`src/rtl/ws2812_bit_gen.sv`:
```
// WS2812B single-wire symbol generator: emits timed 0/1 symbols, pulses shift to
// fetch the next bit from the control FSM, and flags sendDone on the last symbol.
module ws2812_bit_gen #(
    parameter int T0H      = 40,
    parameter int T1H      = 80,
    parameter int TBIT     = 125,
    parameter int NUM_BITS = 96,
    parameter int CW       = 7
) (
    input  logic          clk,
    input  logic          reset,
    input  logic          doGen,
    input  logic [1:0]    genMode,
    output logic          dataOut,
    output logic          shift,
    output logic          sendDone,
    output logic [CW-1:0] bitIndex
);

    typedef enum logic [1:0] {
        ST_IDLE = 2'd0,
        ST_HIGH = 2'd1,
        ST_LOW  = 2'd2
    } state_t;

    localparam logic [CW-1:0] T0H_C     = CW'(T0H);
    localparam logic [CW-1:0] T1H_C     = CW'(T1H);
    localparam logic [CW-1:0] LAST_CNT  = CW'(TBIT - 1);
    localparam logic [CW-1:0] SHIFT_CNT = CW'(TBIT - 2);
    localparam logic [CW-1:0] LAST_BIT  = CW'(NUM_BITS - 1);
    localparam logic [CW-1:0] ONE       = CW'(1);

    state_t        state_q, state_d;
    logic [CW-1:0] cnt_q, cnt_d;
    logic [CW-1:0] bit_idx_q, bit_idx_d;
    logic [CW-1:0] hi_time_q, hi_time_d;
    logic          data_out_q, data_out_d;
    logic          shift_q, shift_d;
    logic          send_done_q, send_done_d;
    logic          run;
    logic [CW-1:0] sel_hi;

    always_comb begin
        run         = doGen & genMode[1];
        sel_hi      = genMode[0] ? T1H_C : T0H_C;
        state_d     = state_q;
        cnt_d       = cnt_q;
        bit_idx_d   = bit_idx_q;
        hi_time_d   = hi_time_q;

        case (state_q)
            ST_IDLE: begin
                cnt_d     = '0;
                bit_idx_d = '0;
                if (run) begin
                    state_d   = ST_HIGH;
                    hi_time_d = sel_hi;
                end
            end
            ST_HIGH: begin
                cnt_d = cnt_q + ONE;
                if (cnt_q == hi_time_q - ONE) begin
                    state_d = ST_LOW;
                end
            end
            ST_LOW: begin
                if (cnt_q == LAST_CNT) begin
                    cnt_d = '0;
                    if (bit_idx_q == LAST_BIT) begin
                        state_d   = ST_IDLE;
                        bit_idx_d = '0;
                    end else begin
                        // Back-to-back symbols: the next bit is sampled on this edge.
                        state_d   = ST_HIGH;
                        bit_idx_d = bit_idx_q + ONE;
                        hi_time_d = sel_hi;
                    end
                end else begin
                    cnt_d = cnt_q + ONE;
                end
            end
            default: begin
                state_d   = ST_IDLE;
                cnt_d     = '0;
                bit_idx_d = '0;
            end
        endcase

        // Losing the request mid-frame drops the partial symbol with no pulses.
        if (state_q != ST_IDLE && !run) begin
            state_d   = ST_IDLE;
            cnt_d     = '0;
            bit_idx_d = '0;
        end

        data_out_d  = (state_d == ST_HIGH);
        shift_d     = (state_d == ST_LOW) && (cnt_d == SHIFT_CNT);
        send_done_d = (state_d == ST_LOW) && (cnt_d == LAST_CNT) && (bit_idx_d == LAST_BIT);
    end

    always_ff @(posedge clk) begin
        if (reset) begin
            state_q     <= ST_IDLE;
            cnt_q       <= '0;
            bit_idx_q   <= '0;
            data_out_q  <= 1'b0;
            shift_q     <= 1'b0;
            send_done_q <= 1'b0;
        end else begin
            state_q     <= state_d;
            cnt_q       <= cnt_d;
            bit_idx_q   <= bit_idx_d;
            data_out_q  <= data_out_d;
            shift_q     <= shift_d;
            send_done_q <= send_done_d;
        end
    end

    // High time is only consulted after being latched at symbol start.
    always_ff @(posedge clk) begin
        hi_time_q <= hi_time_d;
    end

    assign dataOut  = data_out_q;
    assign shift    = shift_q;
    assign sendDone = send_done_q;
    assign bitIndex = bit_idx_q;

endmodule

```
`config.mk`:
```
export PLATFORM = asap7
export DESIGN_NAME = ws2812_bit_gen
export DESIGN_NICKNAME = d
export VERILOG_FILES = /design/src/rtl/ws2812_bit_gen.sv
export SDC_FILE = /design/constraint.sdc
export NUM_CORES = 1
export LEC_CHECK = 0
export ABC_AREA = 1
export CAP_MARGIN = 40
export CORE_UTILIZATION = 65
export CORNER = TC
export CTS_CLUSTER_DIAMETER = 8
export DETAILED_ROUTE_END_ITERATION = 12
export DONT_BUFFER_PORTS = 1
export PLACE_DENSITY_LB_ADDON = 0.3
export SLEW_MARGIN = 10
export SYNTH_ARGS = -nofsm -noshare
export SYNTH_HDL_FRONTEND = slang
export SYNTH_SLANG_ARGS = --single-unit
```
`constraint.sdc`:
```
# times in ps, capacitances in fF
create_clock -name clk -period 420 [get_ports clk]
set_input_delay 21 -clock clk [delete_from_list [all_inputs] [get_ports clk]]
set_output_delay 21 -clock clk [all_outputs]
set_load 3 [all_outputs]
```
`asap7_excerpts/config.mk`:
```
# Some lines of asap7/config.mk
# The design's config.mk overrides what is set with ?=.
export DONT_USE_CELLS          = *x1p*_ASAP7* *xp*_ASAP7*
export DONT_USE_CELLS          += SDF* ICG*
export IO_PLACER_H             ?= M4
export IO_PLACER_V             ?= M5
export MIN_ROUTING_LAYER       ?= M2
export MIN_CLK_ROUTING_LAYER   ?= M4
export MAX_ROUTING_LAYER       ?= M7
```
`asap7_excerpts/tech.lef`:
```
# Some lines of asap7/lef/asap7_tech_1x_201209.lef
LAYER M2
  TYPE ROUTING ;
  DIRECTION HORIZONTAL ;
  WIDTH 0.018 ;
  PITCH 0.045 0.036 ;
END M2
LAYER M3
  TYPE ROUTING ;
  DIRECTION VERTICAL ;
  PITCH 0.036 ;
  WIDTH 0.018 ;
END M3
LAYER M4
  TYPE ROUTING ;
  DIRECTION HORIZONTAL ;
  PITCH 0.048 ;
  WIDTH 0.024 ;
END M4
LAYER M5
  TYPE ROUTING ;
  DIRECTION VERTICAL ;
  PITCH 0.048 ;
  WIDTH 0.024 ;
END M5
LAYER M6
  TYPE ROUTING ;
  DIRECTION HORIZONTAL ;
  PITCH 0.064 ;
  WIDTH 0.032 ;
END M6
LAYER M7
  TYPE ROUTING ;
  DIRECTION VERTICAL ;
  PITCH 0.064 ;
  WIDTH 0.032 ;
  TYPE ROUTING ;
  DIRECTION VERTICAL ;
END M7
# Some lines of asap7/lef/asap7sc7p5t_28_R_1x_220121a.lef
SITE asap7sc7p5t
  CLASS CORE ;
  SIZE 0.054 BY 0.270 ;
END asap7sc7p5t
```
`asap7_excerpts/setRC.tcl`:
```
# Some lines of asap7/setRC.tcl
# kohm/um and fF/um, for estimates until the routed wires are extracted.
set_layer_rc -layer M2 -resistance 4.62311E-02 -capacitance 1.84542E-01
set_layer_rc -layer M3 -resistance 3.63251E-02 -capacitance 1.53955E-01
set_layer_rc -layer M4 -resistance 2.03083E-02 -capacitance 1.89434E-01
set_layer_rc -layer M5 -resistance 1.93005E-02 -capacitance 1.71593E-01
set_layer_rc -layer M6 -resistance 1.18619E-02 -capacitance 1.76146E-01
set_layer_rc -layer M7 -resistance 1.25311E-02 -capacitance 1.47030E-01
set_wire_rc -signal -resistance 3.23151E-02 -capacitance 1.73323E-01
set_wire_rc -clock -resistance 5.13971E-02 -capacitance 1.44549E-01
```
`asap7_excerpts/cells.lib`:
```
/* Excerpt of the cell library that the flow read, with its values unchanged. It holds, for a
   selection of cell families, the type with the most total area after synthesis (run 1). It also
   covers part of the worst setup path after synthesis (run 1). Some of that path's arcs have their
   delay table, with only the index points near the path's slews and loads. Units and nominal
   conditions, the same in each file, are given once. Everything else is left out. */
/* asap7/lib/NLDM/asap7sc7p5t_AO_RVT_TT_nldm_211120.lib.gz */
library (asap7sc7p5t_AO_RVT_TT_nldm_211120) {
  delay_model : table_lookup;
  capacitive_load_unit (1,ff);
  leakage_power_unit : "1pW";
  time_unit : "1ps";
  voltage_unit : "1V";
  nom_temperature : 25;
  nom_voltage : 0.7;
  operating_conditions (PVT_0P7V_25C) {
    process : 1;
    temperature : 25;
    voltage : 0.7;
  }
  lu_table_template (delay_template_7x7_x1) {
    variable_1 : input_net_transition;
    variable_2 : total_output_net_capacitance;
  }
  cell (AOI21x1_ASAP7_75t_R) {
    area : 0.11664;
    leakage_power () {
      value : 126.959;
    }
    pin (Y) {
      direction : output;
      function : "(!A1 * !B) + (!A2 * !B)";
      max_capacitance : 23.04;
      timing () {
        related_pin : "A1";
        timing_sense : negative_unate;
        timing_type : combinational;
        cell_rise (delay_template_7x7_x1) {
          index_1 ("10, 20, 40");
          index_2 ("0.36, 0.72, 1.44, 2.88");
          values ( \
            "9.4793, 11.0027, 13.9756, 19.7324", \
            "11.3523, 13.1862, 16.4899, 22.2574", \
            "14.0244, 16.2676, 20.1967, 27.066" \
          );
        }
      }
    }
    pin (A1) {
      direction : input;
      capacitance : 1.11252;
    }
    pin (A2) {
      direction : input;
      capacitance : 0.963289;
    }
    pin (B) {
      direction : input;
      capacitance : 1.13437;
    }
  }
}
/* asap7/lib/NLDM/asap7sc7p5t_INVBUF_RVT_TT_nldm_220122.lib.gz */
library (asap7sc7p5t_INVBUF_RVT_TT_nldm_211120) {
  lu_table_template (delay_template_7x7_x1) {
    variable_1 : input_net_transition;
    variable_2 : total_output_net_capacitance;
  }
  cell (INVx1_ASAP7_75t_R) {
    area : 0.04374;
    leakage_power () {
      value : 51.1588;
    }
    pin (Y) {
      direction : output;
      function : "!A";
      max_capacitance : 46.08;
    }
    pin (A) {
      direction : input;
      capacitance : 0.619928;
    }
  }
  cell (INVx2_ASAP7_75t_R) {
    area : 0.05832;
    pin (Y) {
      direction : output;
      function : "!A";
      max_capacitance : 92.16;
      timing () {
        related_pin : "A";
        timing_sense : negative_unate;
        timing_type : combinational;
        cell_fall (delay_template_7x7_x1) {
          index_1 ("40, 80");
          index_2 ("2.88, 5.76");
          values ( \
            "17.2747, 24.2315", \
            "22.9061, 32.6405" \
          );
        }
      }
    }
    pin (A) {
      direction : input;
      capacitance : 1.19281;
    }
  }
}
/* asap7/lib/NLDM/asap7sc7p5t_SEQ_RVT_TT_nldm_220123.lib */
library (asap7sc7p5t_SEQ_RVT_TT_nldm_220123) {
  lu_table_template (delay_template_7x7) {
    variable_1 : input_net_transition;
    variable_2 : total_output_net_capacitance;
  }
  cell (DFFHQNx1_ASAP7_75t_R) {
    area : 0.2916;
    leakage_power () {
      value : 229.737;
    }
    pin (QN) {
      direction : output;
      function : "IQN";
      max_capacitance : 46.08;
      timing () {
        related_pin : "CLK";
        timing_sense : non_unate;
        timing_type : rising_edge;
        cell_rise (delay_template_7x7) {
          index_1 ("5, 10");
          index_2 ("1.44, 2.88, 5.76");
          values ( \
            "51.7585, 59.6949, 73.0025", \
            "53.4897, 61.4278, 74.7336" \
          );
        }
      }
    }
    pin (CLK) {
      direction : input;
      capacitance : 0.474736;
    }
    pin (D) {
      direction : input;
      capacitance : 0.558822;
    }
    ff (IQN,IQNN) {
      clocked_on : "CLK";
      next_state : "!D";
    }
  }
}
/* asap7/lib/NLDM/asap7sc7p5t_SIMPLE_RVT_TT_nldm_211120.lib.gz */
library (asap7sc7p5t_SIMPLE_RVT_TT_nldm_211120) {
  lu_table_template (delay_template_7x7_x1) {
    variable_1 : input_net_transition;
    variable_2 : total_output_net_capacitance;
  }
  cell (NAND2x1_ASAP7_75t_R) {
    area : 0.08748;
    leakage_power () {
      value : 91.2355;
    }
    pin (Y) {
      direction : output;
      function : "(!A) + (!B)";
      max_capacitance : 46.08;
      timing () {
        related_pin : "A";
        timing_sense : negative_unate;
        timing_type : combinational;
        cell_rise (delay_template_7x7_x1) {
          index_1 ("10, 20, 40");
          index_2 ("1.44, 2.88, 5.76");
          values ( \
            "15.154, 20.9162, 32.3863", \
            "18.7545, 24.5881, 36.0576", \
            "25.3203, 32.1452, 43.7216" \
          );
        }
      }
    }
    pin (A) {
      direction : input;
      capacitance : 0.990183;
    }
    pin (B) {
      direction : input;
      capacitance : 0.990331;
    }
  }
  cell (NAND3x2_ASAP7_75t_R) {
    area : 0.2916;
    pin (Y) {
      direction : output;
      function : "(!A) + (!B) + (!C)";
      max_capacitance : 92.16;
      timing () {
        related_pin : "A";
        timing_sense : negative_unate;
        timing_type : combinational;
        cell_rise (delay_template_7x7_x1) {
          index_1 ("10, 20, 40");
          index_2 ("2.88, 5.76");
          values ( \
            "14.8976, 20.9829", \
            "18.3944, 24.4955", \
            "24.3837, 31.6093" \
          );
        }
      }
    }
    pin (A) {
      direction : input;
      capacitance : 2.64384;
    }
    pin (B) {
      direction : input;
      capacitance : 2.58437;
    }
    pin (C) {
      direction : input;
      capacitance : 2.38467;
    }
  }
  cell (NOR2x1_ASAP7_75t_R) {
    area : 0.08748;
    leakage_power () {
      value : 82.0628;
    }
    pin (Y) {
      direction : output;
      function : "(!A * !B)";
      max_capacitance : 46.08;
      timing () {
        related_pin : "A";
        timing_sense : negative_unate;
        timing_type : combinational;
        cell_rise (delay_template_7x7_x1) {
          index_1 ("5, 10, 20");
          index_2 ("0.72, 1.44");
          values ( \
            "9.49606, 12.3667", \
            "11.0345, 13.9278", \
            "13.4771, 16.6966" \
          );
        }
      }
    }
    pin (A) {
      direction : input;
      capacitance : 1.00136;
    }
    pin (B) {
      direction : input;
      capacitance : 1.01718;
    }
  }
  cell (NOR2x2_ASAP7_75t_R) {
    area : 0.1458;
    pin (Y) {
      direction : output;
      function : "(!A * !B)";
      max_capacitance : 92.16;
      timing () {
        related_pin : "A";
        timing_sense : negative_unate;
        timing_type : combinational;
        cell_fall (delay_template_7x7_x1) {
          index_1 ("20, 40");
          index_2 ("5.76, 11.52, 23.04");
          values ( \
            "21.2654, 30.7164, 49.3939", \
            "27.9938, 37.7915, 56.8479" \
          );
        }
      }
    }
    pin (A) {
      direction : input;
      capacitance : 1.93079;
    }
    pin (B) {
      direction : input;
      capacitance : 2.05083;
    }
  }
}
```
Word level (Yosys, flattened, before mapping):

Index checks and enable logic that the tools add are counted.

* bits of input ports: 5
* logic and storage cells: 51
* output and inout port bits: 10
* register bits after elaboration: 26

* reduce and logical (&&, ||, !) cells: 9
* equality and inequality tests: 13
* bitwise logic cells: 1
* add/subtract/negate cells: 3
* multiplexer cells: 18

Operators with widths (count)
* $mux W7: 9
* $pmux W7 S2: 3
* $eq A7 B7 Y1 const B: 5
* $add A7 B1 Y7 const B: 2
* $mux W2: 4
* $eq A7 B7 Y1: 1
* $sub A7 B1 Y7 const B: 1
* $ne A2 B2 Y1 const B: 3
* $pmux W2 S3: 1
* $eq A2 B1 Y1 const B: 2
* $eq A2 B2 Y1 const B: 2
* $logic_and A1 B1 Y1: 4
* $reduce_and A4 Y1: 1
* $reduce_bool A2 Y1: 2
* $logic_not A2 Y1: 1
* $and A1 B1 Y1: 1
* $logic_not A1 Y1: 1
* $mux W1: 1

Depth between registers and ports, before layout:

Gate-level depths: netlist (run 1).

* depth in word-level cells: 8
* mapped depth: 11
* mapped depth without buffers: 11

Least setup slack after synthesis (run 1):

No wires, ideal clock.

* path kind: register to register
* start point: reg cnt_q[6]
* end point: reg send_done_q, in the netlist sendDone
* data arrival time: 242.5 ps
* stages on the path, launching flop included: 11
* path slack: 157.3 ps
* library setup time: 20.2 ps
* period minus slack after synthesis: 262.7 ps
* path buffers: 0
* required time: 399.8 ps
* cell sequence: DFFHQNx1 > INVx2 > NAND3x2 > NOR2x2 > NAND2x1 > NOR2x1 > AOI21x1 > NOR2x1 > NOR2x1 > NAND2x1 > NOR2x2

* cells in the longest elaborated chain, start to end: 7
* elaborated cells on any way between the ends: 18
* those cells by class: add/sub: 1; eq/ne: 5; mux: 10; reduce/logical: 2

Ends and longest elaborated chain
* from (decl): RTL line 34 `logic [CW-1:0] cnt_q, cnt_d;`
* from (signal assigned): RTL line 111 `cnt_q <= cnt_d;`
* $add A7 B1 Y7, or another cell as far along: RTL line 61, 79
* $mux W7, or another cell as far along: RTL line 67 `if (cnt_q == LAST_CNT) begin`
* $pmux W7 S2 / $pmux W2 S3 (equally long branches): RTL line 51 `case (state_q)`
* $mux W7 / $mux W2 (equally long branches): RTL line 90 `if (state_q != ST_IDLE && !run) begin`
* $eq A7 B7 Y1 / $eq A2 B2 Y1 (equally long branches): RTL line 98 `send_done_d = (state_d == ST_LOW) && (cnt_d == LAST_CNT) && (bit_idx_d == LAST_BIT);`
* $logic_and A1 B1 Y1: RTL line 98
* $logic_and A1 B1 Y1 (*): RTL line 98
* to (signal assigned): RTL line 115 `send_done_q <= send_done_d;`
* to (decl): RTL line 39 `logic send_done_q, send_done_d;`

Mark *: on every way between the ends. The rest lies on a longest branch, timed or not.
A chain may end at the register's enable or synchronous reset.

Worst setup path in the final report (run 1):

* start point: reg cnt_q[0]
* end point: reg send_done_q, in the netlist sendDone

The elaborated chain is that of the path after synthesis.

The excerpt's cells in the synthesized netlist (run 1):

Cells by type
* DFFHQNx1: count 20, area 5.832 µm²
* NOR2x1: count 27, area 2.362 µm²
* AOI21x1: count 13, area 1.516 µm²
* NAND2x1: count 15, area 1.312 µm²
* INVx1: count 27, area 1.181 µm²
* NOR2x2: count 5, area 0.729 µm²
* INVx2: count 5, area 0.292 µm²
* NAND3x2: count 1, area 0.292 µm²
* other types (21): count 57, area 7.042 µm²
* total: count 170, area 20.558 µm²

Cell delays on the worst setup path before layout (run 1):

No wires, ideal clock.

* path kind: register to register
* launch clock arrival: 0.0 ps

Arcs
* DFFHQNx1: arc CLK->QN, edge in and out rise->rise, input slew 0.0 ps, output load 3.36 fF, cell delay 60.2 ps
* INVx2: arc A->Y, edge in and out rise->fall, input slew 41.1 ps, output load 4.86 fF, cell delay 22.3 ps
* NAND3x2: arc A->Y, edge in and out fall->rise, input slew 25.1 ps, output load 4.20 fF, cell delay 22.9 ps
* NOR2x2: arc A->Y, edge in and out rise->fall, input slew 39.3 ps, output load 6.10 fF, cell delay 28.3 ps
* NAND2x1: arc A->Y, edge in and out fall->rise, input slew 31.6 ps, output load 2.03 fF, cell delay 25.2 ps
* NOR2x1: arc B->Y, edge in and out rise->fall, input slew 28.9 ps, output load 1.11 fF, cell delay 15.3 ps
* AOI21x1: arc A1->Y, edge in and out fall->rise, input slew 15.4 ps, output load 1.02 fF, cell delay 13.5 ps
* NOR2x1: arc B->Y, edge in and out rise->fall, input slew 22.8 ps, output load 1.59 fF, cell delay 16.0 ps
* NOR2x1: arc A->Y, edge in and out fall->rise, input slew 19.8 ps, output load 0.99 fF, cell delay 14.6 ps
* NAND2x1: arc A->Y, edge in and out rise->fall, input slew 14.6 ps, output load 1.93 fF, cell delay 13.4 ps
* NOR2x2: arc A->Y, edge in and out fall->rise, input slew 17.4 ps, output load 0.56 fF, cell delay 10.8 ps

* data arrival time: 242.5 ps
* required time: 399.8 ps
* path slack: 157.3 ps

==> load_flow_metrics.sql, run 1 <==
INSERT INTO impl_metrics (metric_group, metric, value, unit) VALUES
('run_status', 'outcome', 'finished, final reports clean', ''),
('clock_network', 'worst_setup_hold_path_clk_slew', '34', 'ps'),
('run', 'cap_violations', '0', ''),
('floorplanning', 'die_footprint', '58.1', 'sq um'),
('drt', 'final_antenna_net_count', '0', ''),
('finish', 'antenna_cells', '0', ''),
('power_and_ir_drop', 'p_leak', '17.3', 'nW'),
('timing', 'finalHoldViolations', '0', ''),
('critical_path', 'r2r_start', 'cnt_q[0]', ''),
('timing', 'worst_clock_skew', '4.59', 'ps'),
('timing', 'worst-slew-pin-transition', '90.8', 'ps'),
('placed_design', 'i_o_buffers', '0', ''),
('placed_design', 'detailedPlacementHpwl', '271', 'microns'),
('critical_path', 'crit_fanout', '6', ''),
('placed_design', 'finalWeightedCongestion', '0.474', ''),
('timing', 'maxSlewViolCount', '0', ''),
('finish', 'drive_gt1_frac', '0.231', ''),
('clock_network', 'cts_tree', 'done', ''),
('floorplanning', 'initial_utilization', '0.684', ''),
('power_and_ir_drop', 'p_per_area', '4550', 'nW/um^2'),
('timing', 'timing.slew.headroom', '0.716', ''),
('timing', 'period_needed', '282', 'ps'),
('clock_network', 'insertion_delay_to_the_later_sink_of_the_worst_skew_pair', '46', 'ps'),
('finish', 'area_overhead_of_the_layout_relative_to_synthesis', '5.96', '%'),
('finish', 'layout.cells.most_common_list', 'INVx1, NOR2x1, DFFHQNx1, NAND2x1, AOI21x1', ''),
('hold_path', 'worst_hold_path_type', 'input port to flip-flop', ''),
('floorplanning', 'rows', '20', ''),
('logic_synthesis', 'synthSimpleGateAreaFrac', '0.419', ''),
('global_routing', 'vias_in_the_first_global_route', '1252', ''),
('drt', 'drt-wirelength-per-cell', '1.46', 'microns'),
('logic_synthesis', 'combinational_family_with_the_most_area_after_synthesis', 'simple AND/OR/NAND/NOR gates', ''),
('logic_synthesis', 'yosys.area_share.adder', '0', ''),
('timing', 'post-route-period-util', '0.670', ''),
('drt', 'via_count', '1253', ''),
('critical_path', 'endpoint_kind', 'flip-flop', ''),
('timing', 'setup_total_negative_slack', '0', 'ps'),
('critical_path', 'critical_path.startpoint', 'cnt_q[0]', ''),
('timing', 'final-setup-viol-count', '0', ''),
('floorplanning', 'design.portCount', '15', ''),
('critical_path', 'worst_ep_required_time', '456', 'ps'),
('finish', 'final_net_count', '180', ''),
('logic_synthesis', 'ys_seq_elements', '20', ''),
('floorplanning', 'die_h', '7.62', 'microns'),
('logic_synthesis', 'synth_seq_area_share', '0.284', ''),
('clock_network', 'cts.sinks', '20', ''),
('hold_path', 'hp-start', 'genMode[0]', ''),
('clock_network', 'clockRootBuffer', 'BUFx2', ''),
('floorplanning', 'die_w', '7.62', 'microns'),
('global_routing', 'wire_length_of_the_first_global_routing_pass', '540', 'microns'),
('timing', 'achievable-frequency', '3.55', 'GHz'),
('logic_synthesis', 'synth-warning-count', '1', ''),
('global_routing', 'grt_overflow_total', '0', ''),
('drt', 'viasPerCell', '5.88', ''),
('drt', 'post-route-drc-count', '0', ''),
('clock_network', 'cts_buffers', '3', ''),
('clock_network', 'ctsHtreeMaxLevel', '1', ''),
('critical_path', 'arrival', '317', 'ps'),
('drt', 'drtIter0Drc', '28', ''),
('logic_synthesis', 'mappedNetlistNets', '175', ''),
('clock_network', 'cts.path.max_buffers', '2', ''),
('placed_design', 'placement.cell_area', '21.2', 'sq um'),
('floorplanning', 'area_of_the_placeable_core', '30.0', 'sq um'),
('logic_synthesis', 'synth_area_per_cell', '0.121', 'sq um'),
('critical_path', 'critical_path_class', 'flip-flop to flip-flop', ''),
('drt', 'wirelength', '310', 'microns'),
('critical_path', 'timing.critical_path.from_type', 'flip-flop', ''),
('logic_synthesis', 'post_synth_xor_area_fraction', '0.0312', ''),
('logic_synthesis', 'synth.distinct_cells', '29', ''),
('power_and_ir_drop', 'power.ir.vdd_worst', '0.00312', 'V'),
('timing', 'unrepaired_setup_endpoints_after_global_routing', 'no', ''),
('global_routing', 'grt_start_max_net_pins', '12', ''),
('drt', 'dr.pass1.iters', '2', ''),
('logic_synthesis', 'post_synth_instance_area', '20.6', 'sq um'),
('logic_synthesis', 'synthCells', '170', ''),
('logic_synthesis', 'synth_compound_area_frac', '0.165', ''),
('clock_network', 'post_cts_resized', '0', ''),
('global_routing', 'grt_usage', '0.0705', ''),
('finish', 'final_cell_area', '21.8', 'sq um');
-- synth_stat cells --
cell type   n  area share
OA22x2      1      0.0071
AOI21x1    13       0.074
INVx4       1      0.0043
AOI211x1    1      0.0085
NAND3x2     1       0.014
BUFx2       2      0.0071
INVx2       5       0.014
OA211x2     3       0.017
NOR3x1      4       0.031
AND4x1      2      0.0099
NAND3x1     7       0.055
NOR2x2      5       0.035
AND3x1      6       0.026
BUFx6f      2       0.014
NAND2x2     5       0.035
DFFHQNx1   20        0.28
INVx1      27       0.057
OAI21x1     7       0.040
NAND2x1    15       0.064
BUFx3       1      0.0043
AND2x2      4       0.017
OR3x1       1      0.0043
AND2x4      1      0.0071
AO21x1      2      0.0085
AND5x1      1      0.0057
NOR2x1     27        0.11
AO21x2      1      0.0050
XOR2x2      4       0.031
OA21x2      1      0.0050
-- area by class of cell --
class	count	area, sq um
Tap cell	40	1.17
Inverter	33	1.56
Timing Repair Buffer	5	0.365
Multi-Input combinational cell	112	12.6
Fill cell	171	8.25
Clock buffer	3	0.219
Sequential cell	20	5.83
-- final timing paths --
check	end	slack, ps	cells past startpoint
max	sendDone	138	9
max reg2reg	sendDone	138	9
min reg2reg	hi_time_q[4]	69	1
min	hi_time_q[4]	9	4
-- routing by layer --
| layer | track usage | up-vias | wire length [microns] |
|---|---|---|---|
| M3 | 0.158 | 48 | 172 |
| M7 | 0 | - | 0 |
| M2 | 0.151 | 662 | 109 |
| M6 | 0 | 0 | 0 |
| M5 | 0.0144 | 0 | 3 |
| M4 | 0.0163 | 6 | 24 |
| M1 | - | 537 | - |
-- metrics by stage --
stage / total power, W / utilization / worst slack, ps / instances / hold slack, ps
6_report: 0.0000991 / 0.725 / 138 / 213 / 8.99
5_1_grt: 0.000102 / 0.725 / 124 / 213 / 8.98
3_5_place_dp: 0.0000773 / 0.706 / 136 / 205 / 22.4
3_3_place_gp: 0.0000770 / 0.706 / 139 / 205 / 21.0
2_1_floorplan: 0.0000768 / - / 157 / 170 / 20.3
4_1_cts: 0.0000994 / 0.723 / 137 / 212 / 0.343
-- critical path: stages, from the launching register on --
cell      delay, ps
DFFHQNx1         86
NAND3x2          40
NOR2x2           30
NAND2x1          27
NOR2x1           16
AOI21x1          15
NOR2x1           17
NOR2x1           15
NAND2x1          14
NOR2x2           11
-- power by group --
| group | leakage, nW | internal [W] | switching [W] |
|---|---|---|---|
| logic | 12.7 | 0.00000493 | 0.00000958 |
| registers | 4.40 | 0.0000579 | 0.00000297 |
| clock network | 0.205 | 0.00000749 | 0.0000163 |
-- registers in the layout, indices dropped and copies added, names as in the netlist --
signal and count:
bitIndex 7, hi_time_q 2, shift 1, sendDone 1, cnt_q 7, state_q 2
-- cell families after synthesis --
group / count (synthesis)
AO/OA/AOI/OAI: 29
XOR/XNOR: 4
buffers and inverters: 38
AND/OR/NAND/NOR: 79
flip-flops: 20
-- what timing repair did --
| action | in CTS | in global routing |
|---|---|---|
| setup endpoints to repair | 0 | 0 |
| endpoints found under the hold margin | 3 | 1 |
| setup buffers | 0 | 0 |
| hold buffers | 4 | 1 |
(Power assumes the default switching activity.)
==> run 2: changes to the inputs <==
--- a/config.mk
+++ b/config.mk
@@ -7,7 +7,7 @@
 export LEC_CHECK = 0
 export ABC_AREA = 1
 export CAP_MARGIN = 40
-export CORE_UTILIZATION = 65
+export CORE_UTILIZATION = 56
 export CORNER = TC
 export CTS_CLUSTER_DIAMETER = 8
 export DETAILED_ROUTE_END_ITERATION = 12
==> constraint.sdc (replaced) <==
# times in ps, capacitances in fF
create_clock -name clk -period 230 [get_ports clk]
set_input_delay 11.5 -clock clk [delete_from_list [all_inputs] [get_ports clk]]
set_output_delay 11.5 -clock clk [all_outputs]
set_load 3 [all_outputs]
==> run 2 against run 1 <==
The flow now finishes with violations (negative setup slack). Cell count is 28% higher. Clock power rose by 130%. Critical path depth is 1 higher. Hold slack got worse by 3.2 ps. Register-to-register slack got worse by 170 ps. First-iteration DRC count up 3.6%. Wire length is 26% higher. Worst setup slack worse by 170 ps. Via count up 26%. Clock-buffer cell count rose by 1. Largest cell class unchanged.
==> load_flow_metrics.sql, run 2 (synthesis gave the netlist of run 1 again) <==
INSERT INTO impl_metrics (metric_group, metric, value, unit) VALUES
('critical_path', 'worst_ep_required_time', '267', 'ps'),
('clock_network', 'cts_buffers', '3', ''),
('clock_network', 'cts.path.max_buffers', '2', ''),
('floorplanning', 'design.portCount', '15', ''),
('finish', 'final_cell_area', '27.3', 'sq um'),
('critical_path', 'r2r_start', 'cnt_q[3]', ''),
('drt', 'drt-wirelength-per-cell', '1.44', 'microns'),
('floorplanning', 'rows', '22', ''),
('drt', 'm4RoutedLength', '28', 'microns'),
('global_routing', 'grt_start_max_net_pins', '12', ''),
('critical_path', 'rr_worst_depth', '10', ''),
('floorplanning', 'die_footprint', '64.9', 'sq um'),
('run', 'cap_violations', '0', ''),
('timing', 'unrepaired_setup_endpoints_after_global_routing', 'yes', ''),
('critical_path', 'arrival', '299', 'ps'),
('finish', 'final_net_count', '234', ''),
('critical_path', 'r2r_slack', '-32', 'ps'),
('drt', 'post-route-drc-count', '0', ''),
('drt', 'wirelength', '392', 'microns'),
('power_and_ir_drop', 'share_seq_of_total_power', '0.525', ''),
('global_routing', 'vias_in_the_first_global_route', '1517', ''),
('timing', 'setup_total_negative_slack', '-222', 'ps'),
('power_and_ir_drop', 'power_report.internal_total', '0.000147', 'W'),
('clock_network', 'cts.sinks', '20', ''),
('critical_path', 'endpoint_kind', 'flip-flop', ''),
('run_status', 'violations', 'negative setup slack', ''),
('placed_design', 'placement.cell_area', '25.3', 'sq um'),
('power_and_ir_drop', 'power.ir.vdd_worst', '0.00346', 'V'),
('power_and_ir_drop', 'p_leak', '28.4', 'nW'),
('clock_network', 'worst_setup_hold_path_clk_slew', '37', 'ps'),
('drt', 'via_count', '1579', ''),
('timing', 'worst_clock_skew', '4.69', 'ps'),
('drt', 'viasPerCell', '5.81', ''),
('hold_path', 'hp-start', 'reset', ''),
('floorplanning', 'die_h', '8.06', 'microns'),
('critical_path', 'timing.critical_path.from_type', 'flip-flop', ''),
('finish', 'layout.cells.most_common_list', 'BUFx3, NOR2x1, INVx1, DFFHQNx1, AOI21x1', ''),
('finish', 'area_overhead_of_the_layout_relative_to_synthesis', '32.6', '%'),
('clock_network', 'ctsHtreeMaxLevel', '1', ''),
('timing', 'post-route-period-util', '1.14', ''),
('power_and_ir_drop', 'total_power', '0.000207', 'W'),
('power_and_ir_drop', 'comb_power_share', '0.212', ''),
('drt', 'top_signal_layer_used', 'M5', ''),
('timing', 'postLayoutSetupSlackWorst', '-31.9', 'ps'),
('drt', 'detailroute.wirelength.m3', '193', 'microns'),
('global_routing', 'grt_overflow_total', '0', ''),
('floorplanning', 'area_of_the_placeable_core', '35.6', 'sq um'),
('clock_network', 'clockRootBuffer', 'BUFx2', ''),
('power_and_ir_drop', 'power.switching', '0.0000602', 'W'),
('placed_design', 'finalWeightedCongestion', '0.508', ''),
('floorplanning', 'initial_utilization', '0.577', ''),
('clock_network', 'cts_tree', 'done', ''),
('drt', 'm2_wirelength', '155', 'microns'),
('critical_path', 'regToRegEndpoint', 'sendDone', ''),
('global_routing', 'wire_length_of_the_first_global_routing_pass', '662', 'microns'),
('timing', 'finalHoldViolations', '0', ''),
('hold_path', 'holdPathEnd', 'bitIndex[3]', ''),
('drt', 'drtIter0Drc', '29', ''),
('finish', 'layout_commonest_cell', 'BUFx3', ''),
('power_and_ir_drop', 'power.switching_fraction', '0.291', ''),
('clock_network', 'insertion_delay_to_the_later_sink_of_the_worst_skew_pair', '49', 'ps'),
('placed_design', 'detailedPlacementHpwl', '301', 'microns'),
('placed_design', 'place_ws', '-39.1', 'ps'),
('floorplanning', 'die_w', '8.06', 'microns'),
('run_status', 'outcome', 'complete, but fails checks', ''),
('drt', 'final_antenna_net_count', '0', ''),
('timing', 'maxSlewViolCount', '0', ''),
('timing', 'timing.slew.headroom', '0.695', ''),
('timing', 'achievable-frequency', '3.82', 'GHz'),
('finish', 'antenna_cells', '0', ''),
('global_routing', 'grt_usage', '0.0796', ''),
('power_and_ir_drop', 'clock_power_share', '0.263', ''),
('power_and_ir_drop', 'p_per_area', '7600', 'nW/um^2'),
('timing', 'worst_hold_slack', '5.76', 'ps'),
('timing', 'worst-slew-pin-transition', '97.5', 'ps'),
('drt', 'dr.pass1.iters', '2', ''),
('hold_path', 'worst_hold_path_type', 'input port to flip-flop', ''),
('placed_design', 'i_o_buffers', '0', ''),
('timing', 'period_needed', '262', 'ps'),
('critical_path', 'crit_fanout', '4', ''),
('finish', 'drive_gt1_frac', '0.469', ''),
('hold_path', 'min_path_cells', '4', ''),
('timing', 'final-setup-viol-count', '16', ''),
('critical_path', 'critical_path_class', 'flip-flop to flip-flop', '');
==> run 2: changes by cell type in the layout (fill, tap and decap cells not counted), sizes merged <==
cell,before,now
BUF,8,63
==> run 2: how the worst max path moves through the flow <==
stage             start        to  slack [ps]  depth (start not counted)
6_report       cnt_q[3]  sendDone         -32                         10
5_1_grt        cnt_q[3]  sendDone         -41                         10
4_1_cts        cnt_q[1]  sendDone         -29                         10
3_5_place_dp   cnt_q[1]  sendDone         -39                          8
3_3_place_gp   cnt_q[1]  sendDone         -35                          8
2_1_floorplan  cnt_q[6]  sendDone         -26                          9
==> run 2: routing by layer <==
metal  up-vias  track usage
M7           -            0
M6           0            0
M5           0       0.0324
M4          16       0.0208
M3          81        0.161
M2         836        0.174
M1         646            -
==> run 2: critical path: stages, from the launching register on <==
cell and delay (ps):
DFFHQNx1 68, NOR2x2 22, NAND2x2 21, OAI21x1 21, NAND2x1 28, NOR2x1 17
NOR2x1 20, NAND2x2 11, NOR2x1 12, NAND3x1 16, NOR2x2 11
==> run 2: power by group through the flow <==
stage	combinational (W)	sequential, W	clock (W)
after CTS	0.0000423	0.000109	0.0000553
final	0.0000439	0.000109	0.0000546
after detailed placement	0.0000395	0.000113	0
after global placement	0.0000386	0.000113	0
after global routing	0.0000455	0.000109	0.0000582
after floorplan	0.0000272	0.000113	0
==> run 2: cell type report <==
cell class | count | area, sq um
Tap cell | 44 | 1.28
Multi-Input combinational cell | 112 | 13.0
Fill cell | 174 | 8.35
Sequential cell | 20 | 5.88
Timing Repair Buffer | 59 | 5.13
Clock buffer | 4 | 0.335
Inverter | 33 | 1.63
==> run 2: timing repair <==
action	in CTS	in global routing
hold buffers	6	0
gates resized for setup	12	0
setup buffers	6	3
pin swaps	20	13
setup endpoints to repair	18	17
hold endpoints to repair	8	0
==> run 2: through the flow <==
stage,cells,utilization
detailed placement,254,0.711
global placement,254,0.711
floorplan,170,-
global route,272,0.765
finish,272,0.765
CTS,270,0.760
